`src/rtl/truth_table_sweeper.sv`:
```
// Sweeps all 2**NUM_IN input vectors through an external combinational stage,
// captures its truth table and ones count, and compares against a golden table.
module truth_table_sweeper #(
    parameter int NUM_IN        = 5,
    parameter int SETTLE_CYCLES = 0
) (
    input  logic                     clk,
    input  logic                     rst,
    input  logic                     start,
    input  logic                     f_in,
    input  logic [(2**NUM_IN)-1:0]   expected_tt,
    output logic [NUM_IN-1:0]        abcde,
    output logic                     busy,
    output logic                     done,
    output logic [(2**NUM_IN)-1:0]   truth_table,
    output logic [NUM_IN:0]          ones_count,
    output logic                     match
);
    localparam int TT_W = 2**NUM_IN;
    localparam logic [3:0] SETTLE_RELOAD =
        (SETTLE_CYCLES == 0) ? 4'd0 : 4'(SETTLE_CYCLES - 1);
    localparam logic [NUM_IN-1:0] LAST_VEC = NUM_IN'(TT_W - 1);

    typedef enum logic [1:0] {IDLE, SETTLE, SAMPLE, DONE} state_t;

    state_t            state, state_n;
    logic [3:0]        settle_cnt;
    logic [TT_W-1:0]   exp_q;
    logic [TT_W-1:0]   tt_next;
    logic              start_acc;
    logic              smp;
    logic              last_vec;

    always_ff @(posedge clk) begin
        if (rst) state <= IDLE;
        else     state <= state_n;
    end

    always_comb begin
        state_n   = state;
        start_acc = 1'b0;
        smp       = 1'b0;
        last_vec  = (abcde == LAST_VEC);
        busy      = (state == SETTLE) || (state == SAMPLE);
        done      = (state == DONE);
        tt_next   = truth_table;
        tt_next[abcde] = f_in;
        case (state)
            IDLE: begin
                if (start) begin
                    start_acc = 1'b1;
                    state_n   = (SETTLE_CYCLES == 0) ? SAMPLE : SETTLE;
                end
            end
            SETTLE: begin
                if (settle_cnt == 4'd0) state_n = SAMPLE;
            end
            SAMPLE: begin
                smp = 1'b1;
                if (last_vec)                 state_n = DONE;
                else if (SETTLE_CYCLES == 0)  state_n = SAMPLE;
                else                          state_n = SETTLE;
            end
            DONE:    state_n = IDLE;
            default: state_n = IDLE;
        endcase
    end

    always_ff @(posedge clk) begin
        if (rst) begin
            abcde       <= '0;
            truth_table <= '0;
            ones_count  <= '0;
            settle_cnt  <= '0;
            exp_q       <= '0;
            match       <= 1'b0;
        end else if (start_acc) begin
            abcde       <= '0;
            truth_table <= '0;
            ones_count  <= '0;
            match       <= 1'b0;
            exp_q       <= expected_tt;
            settle_cnt  <= SETTLE_RELOAD;
        end else if (smp) begin
            truth_table <= tt_next;
            ones_count  <= ones_count + {{NUM_IN{1'b0}}, f_in};
            // Compare against the table including the bit being written this edge.
            if (last_vec) begin
                match <= (tt_next == exp_q);
            end else begin
                abcde      <= abcde + NUM_IN'(1);
                settle_cnt <= SETTLE_RELOAD;
            end
        end else if (state == SETTLE) begin
            if (settle_cnt != 4'd0) settle_cnt <= settle_cnt - 4'd1;
        end else if (state == DONE) begin
            abcde <= '0;
        end
    end

endmodule

```
`config.mk`:
```
export PLATFORM = ihp-sg13g2
export DESIGN_NAME = truth_table_sweeper
export DESIGN_NICKNAME = d
export VERILOG_FILES = /design/src/rtl/truth_table_sweeper.sv
export SDC_FILE = /design/constraint.sdc
export NUM_CORES = 1
export LEC_CHECK = 0
export ABC_CLOCK_PERIOD_IN_PS = 2000
export BUFFER_PORTS_ARGS = -buffer_cell sg13g2_buf_2
export CAP_MARGIN = 20
export CORE_AREA = 20 20 184 187
export CTS_CLUSTER_DIAMETER = 200
export DETAILED_ROUTE_END_ITERATION = 12
export DIE_AREA = 0 0 204 207
export PLACE_DENSITY_LB_ADDON = 0.05
export SYNTH_ARGS = -nofsm -noshare
export SYNTH_HDL_FRONTEND = slang
export SYNTH_SLANG_ARGS = --single-unit
```
`constraint.sdc`:
```
create_clock -name clk -period 2 [get_ports clk]
set_input_delay 0 -clock clk [delete_from_list [all_inputs] [get_ports clk]]
set_output_delay 0 -clock clk [all_outputs]
set_load 0.005 [all_outputs]
```
==> results of run 1 <==
flip-flops by register name (all words and copies together), names as in the netlist:
| signal | flops |
|---|---|
| match | 1 |
| abcde | 5 |
| ones_count | 6 |
| exp_q | 32 |
| state | 2 |
| truth_table | 32 |
| settle_cnt | 4 |
kinds of logic (layout without fill, tap and decap cells):
kind of cell | after synthesis | in the layout | share of synthesized area
compound gates | 163 | 163 | 0.1644
xor+xnor | 21 | 21 | 0.03296
buf+inv | 70 | 229 | 0.08005
flops | 82 | 82 | 0.4344
mux | 12 | 12 | 0.02570
other cells | 1 | 82 | 0.0007848
simple gates | 273 | 273 | 0.2617
through the flow:
stage / instances / setup slack (ns) / power (uW) / utilization
final: 862 / 0.2421 / 4360 / 0.4440
after global routing: 862 / 0.01652 / 4513 / 0.4440
after CTS: 858 / 0.2361 / 4393 / 0.4424
after detailed placement: 793 / 0.2485 / 2556 / 0.3905
after global placement: 793 / 0.2546 / 2555 / 0.3905
after floorplan: 703 / 0.5691 / 2456 / -
report_power, final:
group          internal (uW)  switching (uW)
Clock                   1220             562
Combinational            117             160
Sequential              2270            31.1
Total                   3610             753
what timing repair did:
action	CTS	global route
gates resized for setup	0	2
setup buffers	0	4
hold endpoints to repair	33	0
hold buffers	34	0
setup endpoints to repair	0	1
per-layer routing:
metal	GRT usage	share of wire	vias to the layer above
Metal5	0	0	-
Metal3	0.1376	0.47	147
Metal4	0.003292	0.040	0
Metal1	-	-	2604
Metal2	0.1902	0.49	2297
placed cells by master (no fill, tap or decap), types with 2 or more instances in the layout:
cell	instances
and3_1	4
nor4_2	2
nor2_1	29
a221oi_1	2
mux2_1	11
nor2b_1	14
dfrbpq_1	82
nand3b_1	6
nand2_1	87
buf_16	16
xnor2_1	9
a22oi_1	7
dlygate4sd3_1	34
nand4_1	15
xor2_1	12
nand2_2	5
a21o_1	5
nor2_2	3
buf_2	87
and2_1	9
nor3_1	17
tiehi	82
nor4_1	3
or2_1	5
nand2b_1	11
or3_1	5
inv_1	27
or4_1	3
buf_1	62
o21ai_1	68
nand3_1	52
a21oi_1	81
worst min-delay path: stages:
cell     delay, ns
buf_2         0.09
buf_1         0.14
nand3_1       0.06
a21oi_1       0.05
layout make-up:
class                      instances  area, um2  share of cell area
sequential                        82       4017              0.3400
clock inverter                    14      76.20            0.006451
inverter                          14      78.02            0.006604
multi-input combinational        469       4489              0.3800
tie                               82      595.1             0.05038
timing repair buffer             184       1809              0.1531
clock buffer                      17      749.3             0.06343
worst max path at each step:
stage                  start     to  slack [ns]  depth (start not counted)
floorplan           abcde[2]  match        0.57                         10
global placement    abcde[3]  match        0.25                          9
detailed placement  abcde[0]  match        0.25                          9
global route        abcde[3]  match        0.02                          8
CTS                 abcde[0]  match        0.24                          9
finish              abcde[3]  match        0.24                          9
==> out/metrics.csv, run 1 <==
metric,value,unit
Synth top cells by count,"nand2_1, dfrbpq_1, a21oi_1, o21ai_1, nand3_1",
critical path type,flip-flop to flip-flop,
outcome,"complete, but fails checks",
cts bufs inserted,17,
top post-synthesis cells by area,"dfrbpq_1, a21oi_1, nand2_1, o21ai_1, nand3_1",
DIE HEIGHT,207,um
largest net degree at the start of global routing,17,
core footprint,0.02660,mm2
min-delay worst type,input pin to flip-flop,
Synth Warn #,1,
dpl hpwl,20.25,mm
Synth Flop Type,dfrbpq_1,
clk_skew,0.01923,ns
Final Cycle Share,0.8789,
FILL cells,1677,
vias in the first global route,5221,
Yosys cell types,37,
Crit-path slowest cell,dfrbpq_1,
hold slack,0.06842,ns
clock sinks,82,
area share of the largest cell type after synthesis,0.4344,
Hold Crit Start,f_in,
row cnt,43,
CP Capture Type,flip-flop,
Fin. Hold Viols,0,
Tapcell Cnt,0,
Area Growth Syn to Fin,27.74,%
worst hold stages,4,
RSZ-0062 raised after global routing,false,
post-synthesis area per instance,14.87,um2
min cycle time layout,1.758,ns
Leakage,0.9771,uW
# diodes,0,
data arrival time of the critical path,1.93,ns
first-pass GRT wire length,37.47,mm
max-fanout violation count,1,
Metal2 Wirelength,12.27,mm
"reg-to-reg slack, setup",0.24,ns
Worst path top cell family by delay,simple AND/OR/NAND/NOR gates,
worst-path maximum fanout,8,
IO Count,82,
WL final,25.21,mm
# setup viols final,0,
setup TNS,0,ns
"Reg clk slew, reported paths",0.03,ns
Yosys reg bits,82,
Metal3 WL post-DR,11.93,mm
cells after synthesis,622,
worst-path cell chain,"buf_1, and3_1, buf_1, nand3_1, nand3_1, o21ai_1, or4_1, or4_1, o21ai_1",
Placement Cell Area,0.01039,mm2
max_cap viols,0,
R2R Path End,match,
Clock Path Buffers,2,
worst reg2reg startpoint,abcde[3],
die area,0.04223,mm2
R2R depth,9,
count of input and output buffers,81,
cell area power density,369.0,mW/mm2
f_max,0.5689,GHz
total track usage,0.08117,
NumNets Final,886,
Max stage delay on crit path,0.23,ns
clock root buffer,buf_8,
Startpoint Class,flip-flop,
DR iter-0 viols,264,
vias per cell,5.856,
CTS tree,done,
grt ovf,0,
share of layout cells above drive strength 1,0.1381,
router iterations before antenna repair,5,
Critical path buffers and inverters,2,
Hold EP,truth_table[26],
H-tree Lvls,4,
Initial Util,0.3476,
routed via count,5048,
DR WL/cell,29.25,um
worst skew pair latency,0.31,ns
initial antenna violation count,0,
Die Width,204,um
Metal4 routed WL,1.015,mm
"Seq/Total Area, Yosys",0.4344,
Worst EP required,2.17,ns
Slew HR,0.8081,
fin. max-slew vios,0,
worst-margin pin slew,0.4812,ns
Worst VDD drop,5187,uV
"Design Area, Final",0.01181,mm2
top cell type by total area after synthesis,dfrbpq_1,
Final ANT Viol Nets,0,
most frequent cell after synthesis,nand2_1,
Post-route DRC,0,
routability cong.,0.5127,
failing checks,fanout limit,
Post-Syn Area,0.009248,mm2
Power figures use the tool's default switching activity.
==> inputs of run 2 (changes only) <==
Settings changed: ABC_CLOCK_PERIOD_IN_PS 2000 to 1800, BUFFER_PORTS_ARGS -buffer_cell sg13g2_buf_2 to -buffer_cell sg13g2_buf_4.
Clock period 2 ns to 1.8 ns, I/O delays scaled along.
==> out/metrics.csv, run 2 (synthesized netlist as in run 1, its figures left out) <==
metric,value,unit,change
outcome,"complete, but fails checks",,
failing checks,fanout limit,,
min cycle time layout,1.660,ns,-0.09813 ns
initial antenna violation count,0,,unchanged
worst-margin pin slew,0.3878,ns,-0.09345 ns
routed via count,5169,,+2.4%
critical path type,flip-flop to flip-flop,,
router iterations before antenna repair,5,,unchanged
NumNets Final,897,,+1.2%
footprint of the multi-input gates,0.004489,mm2,unchanged
clock root buffer,buf_8,,
Final Cycle Share,0.9221,,+0.04315
DR iter-0 viols,251,,-4.9%
GR Layer Usage Metal2,0.1996,,+0.009346
CTS tree,done,,
biggest registers after layout,"exp_q: 32 flops, truth_table: 32 flops, ones_count: 6 flops",,
IO Count,82,,unchanged
Post-route DRC,0,,unchanged
row cnt,43,,unchanged
share of layout cells above drive strength 1,0.1466,,+0.008570
count of input and output buffers,81,,unchanged
die area,0.04223,mm2,unchanged
f_max,0.6025,GHz,+5.9%
Fin. Hold Viols,0,,unchanged
postcts setup bufs,0,,unchanged
Placement Cell Area,0.01096,mm2,+5.5%
core footprint,0.02660,mm2,unchanged
cell area power density,394.2,mW/mm2,+6.8%
fin. max-slew vios,0,,unchanged
Post-Place Setup Slack,0.08250,ns,-0.1660 ns
Clock Path Buffers,2,,unchanged
Initial Util,0.3476,,unchanged
Final WS setup,0.1402,ns,-0.1019 ns
Slew HR,0.8453,,+0.03727
worst-path maximum fanout,6,,-2
vias in the first global route,5374,,+2.9%
Final ANT Viol Nets,0,,unchanged
# diodes,0,,unchanged
"Design Area, Final",0.01236,mm2,+4.6%
DIE HEIGHT,207,um,unchanged
"commonest non-fill, non-tap cell in the layout",nand2_1,,
worst skew pair latency,0.32,ns,about the same
routability cong.,0.5409,,+5.5%
Metal4 Resource Use GR,0.002974,,-0.0003186
Die Width,204,um,unchanged
# setup viols final,0,,unchanged
Metal2 Wirelength,12.64,mm,+3.0%
total power,4873,uW,+12%
max-fanout violation count,1,,unchanged
GRT Max-Usage Layer,Metal2,,
GRT Metal3 Usage,0.1389,,+0.001377
DR WL/cell,29.42,um,+0.58%
grt ovf,0,,unchanged
register area,0.004021,mm2,about the same
largest net degree at the start of global routing,17,,unchanged
first-pass GRT wire length,39.02,mm,+4.2%
Area Growth Syn to Fin,33.67,%,
"Reg clk slew, reported paths",0.03,ns,about the same
Worst EP required,1.99,ns,-0.18 ns
setup TNS,0,ns,unchanged
Metal4 routed WL,913,um,-10%
Worst VDD drop,37820,uV,+630%
total track usage,0.08352,,+0.002352
data arrival time of the critical path,1.85,ns,-0.08 ns
max_cap viols,0,,unchanged
min-delay worst type,input pin to flip-flop,,
clk_skew,0.02064,ns,+0.001412 ns
vias per cell,5.921,,+1.1%
RSZ-0062 raised after global routing,false,,
CP Capture Type,flip-flop,,
Tapcell Cnt,0,,unchanged
clock sinks,82,,unchanged
Metal3 WL post-DR,12.13,mm,+1.7%
cts bufs inserted,17,,unchanged
dpl hpwl,20.86,mm,+3.0%
Startpoint Class,flip-flop,,
FILL cells,1663,,-0.83%
H-tree Lvls,4,,unchanged
WL final,25.68,mm,+1.9%
"commonest cells after routing, fill and taps aside","nand2_1, buf_4, tiehi, a21oi_1, dfrbpq_1",,
Leakage,0.9527,uW,-2.5%
==> run 2: power by group <==
group,switching [uW],internal [uW],total [uW]
combinational,184,154,337
sequential,34.9,2520,2560
clock,623,1360,1980
==> run 2: area by class of cell <==
| cell class | instances | area share |
|---|---|---|
| multi-input combinational | 469 | 0.3631 |
| sequential | 82 | 0.3253 |
| timing repair buffer | 195 | 0.1904 |
| clock buffer | 17 | 0.06062 |
| tie | 82 | 0.04814 |
| inverter | 14 | 0.006311 |
| clock inverter | 14 | 0.006165 |
==> run 2: final timing paths <==
| path | cells past startpoint | slack (ns) | startpoint | end |
|---|---|---|---|---|
| worst max-delay path | 9 | 0.14 | abcde[2] | match |
| worst min-delay path | 4 | 0.04 | f_in | truth_table[27] |
| worst max register to register | 9 | 0.14 | abcde[2] | match |
| worst min register to register | 1 | 0.28 | settle_cnt[3] | settle_cnt[3] |
==> run 2: what timing repair did <==
action | in CTS | in global routing
gates resized for setup | 0 | 5
endpoints found under the hold margin | 33 | 0
hold buffers | 34 | 0
endpoints found under the setup margin | 0 | 1
==> run 2: critical path: stages (launching register included) <==
cell and delay, ns:
dfrbpq_1 0.22, buf_1 0.12, nand2b_1 0.14, buf_1 0.14, nor3_1 0.16, mux2_1 0.21
xor2_1 0.14, nor4_2 0.17, nand4_1 0.14, o21ai_1 0.11
==> run 2: layer usage <==
metal	vias to the layer above	share of wire
Metal1	2633	-
Metal4	2	0.036
Metal5	-	0.000078
Metal3	139	0.47
Metal2	2395	0.49
==> run 2: stage by stage <==
stage               utilization  hold slack, ns  cells
finish                   0.4646         0.03986    873
detailed placement       0.4120          0.1527    808
CTS                      0.4639         0.02816    873
global route             0.4646         0.02959    873
floorplan                     -          0.1056    703
global placement         0.4120          0.1542    808
==> inputs of run 3 (changes only) <==
Settings changed: REMOVE_ABC_BUFFERS set to 1.
==> out/metrics.csv, run 3 (synthesized netlist as in run 1, its figures left out) <==
metric,value,unit,change
outcome,"complete, but fails checks",,
failing checks,fanout limit,,
DR iter-0 viols,297,,+18%
core footprint,0.02660,mm2,unchanged
Metal3 WL post-DR,11.68,mm,-3.7%
worst-path cell chain,"buf_2, buf_1, nand2_2, or2_1, a22oi_1, nand4_1, nor4_2, nand4_1, o21ai_1",,
RSZ-0062 raised after global routing,false,,
Initial Util,0.3476,,unchanged
vias in the first global route,5307,,-1.2%
# diodes,0,,unchanged
CP Capture Type,flip-flop,,
Worst VDD drop,13660,uV,-64%
f_max,0.5891,GHz,-2.2%
Worst EP required,1.97,ns,-0.02 ns
grt ovf,0,,unchanged
setup TNS,0,ns,unchanged
"commonest cells after routing, fill and taps aside","nand2_1, tiehi, buf_4",,
routability cong.,0.5257,,-2.8%
WL final,25.29,mm,-1.5%
router iterations before antenna repair,4,,-1
CTS tree,done,,
initial antenna violation count,0,,unchanged
H-tree Lvls,4,,unchanged
worst-margin pin slew,0.4210,ns,+0.03321 ns
Slew HR,0.8321,,-0.01325
DIE HEIGHT,207,um,unchanged
min cycle time layout,1.698,ns,+0.03782 ns
vias per cell,5.777,,-2.4%
dpl hpwl,20.58,mm,-1.3%
"Reg clk slew, reported paths",0.03,ns,about the same
Metal2 Wirelength,12.39,mm,-2.0%
# setup viols final,0,,unchanged
cts bufs inserted,17,,unchanged
Crit-path slowest cell,dfrbpq_1,,
IO Count,82,,unchanged
NumNets Final,912,,+1.7%
fin. max-slew vios,0,,unchanged
worst skew pair latency,0.31,ns,about the same
min-delay worst type,input pin to flip-flop,,
"commonest non-fill, non-tap cell in the layout",nand2_1,,
row cnt,43,,unchanged
clock sinks,82,,unchanged
Metal4 routed WL,1.183,mm,+30%
max-fanout violation count,1,,unchanged
Final ANT Viol Nets,0,,unchanged
max_cap viols,0,,unchanged
Placed Cells,816,,+0.99%
Area Growth Syn to Fin,34.98,%,
total track usage,0.08122,,-0.002306
Post-route DRC,0,,unchanged
Clock Path Buffers,2,,unchanged
Final Cycle Share,0.9431,,+0.02101
largest net degree at the start of global routing,17,,unchanged
Worst path top cell family by delay,simple AND/OR/NAND/NOR gates,,
critical path type,flip-flop to flip-flop,,
Die Width,204,um,unchanged
worst-path maximum fanout,8,,+2
Fin. Hold Viols,0,,unchanged
hold slack,0.01729,ns,-0.02256 ns
Leakage,0.9464,uW,-0.66%
routed via count,5130,,-0.75%
cell area power density,390.5,mW/mm2,-0.95%
first-pass GRT wire length,37.85,mm,-3.0%
clock root buffer,buf_8,,
"most used cell, CP",nand4_1,,
biggest registers after layout,"exp_q: 32 flops, truth_table: 32 flops, ones_count: 6 flops",,
data arrival time of the critical path,1.87,ns,+0.02 ns
FILL cells,1649,,-0.84%
count of input and output buffers,81,,unchanged
"non-filler cells, final",888,,+1.7%
Critical path buffers and inverters,2,,unchanged
Tapcell Cnt,0,,unchanged
share of layout cells above drive strength 1,0.1408,,-0.005855
clk_skew,0.01595,ns,-0.004687 ns
Max stage delay on crit path,0.27,ns,+0.05 ns
die area,0.04223,mm2,unchanged
Startpoint Class,flip-flop,,
DR WL/cell,28.48,um,-3.2%
run 3: routing by layer:
| layer | part of all wire | track usage |
|---|---|---|
| Metal2 | 0.49 | 0.1966 |
| Metal3 | 0.46 | 0.1341 |
| Metal4 | 0.047 | 0.001699 |
| Metal5 | 0.0016 | 0 |
run 3: timing repair:
action / in CTS / in global routing
gates resized for setup: 0 / 6
hold buffers: 36 / 0
endpoints found under the hold margin: 33 / 0
setup buffers: 0 / 5
endpoints found under the setup margin: 0 / 4
run 3: worst register-to-register path: stages (launching register included):
cell and delay (ns):
dfrbpq_1 0.27, buf_2 0.16, buf_1 0.11, nand2_2 0.14
or2_1 0.15, a22oi_1 0.13, nand4_1 0.17, nor4_2 0.19
nand4_1 0.14, o21ai_1 0.10
run 3: final cells by class:
type                            count  area (um2)  share of cell area
Clock buffer                       17       749.3             0.06003
Timing Repair Buffer              210        2480              0.1987
Sequential cell                    82        4019              0.3219
Inverter                           14       78.02            0.006250
Multi-Input combinational cell    469        4485              0.3593
Tie cell                           82       595.1             0.04767
Clock inverter                     14       76.20            0.006105
run 3: final timing paths:
path            startpoint         endpoint  slack [ns]  cells after the start
min reg2reg  settle_cnt[3]    settle_cnt[3]        0.27                      1
min                   f_in  truth_table[16]        0.02                      4
max reg2reg       abcde[0]            match        0.10                      9
max               abcde[0]            match        0.10                      9
run 3: power breakdown:
part | internal (uW) | switching, uW | total [uW]
Combinational | 157 | 184 | 341
Clock | 1350 | 624 | 1980
Sequential | 2520 | 32.9 | 2550
Total | 4030 | 840 | 4870
run 3: stage by stage:
stage	power (uW)	instance area, um2	setup WS, ns	utilization
finish	4874	12480	0.1024	0.4692
global route	5043	12480	0.002042	0.4692
CTS	4919	12430	0.02519	0.4672
detailed placement	2864	11020	0.05032	0.4140
global placement	2862	11020	0.03599	0.4140
floorplan	2696	9174	-0.008504	-
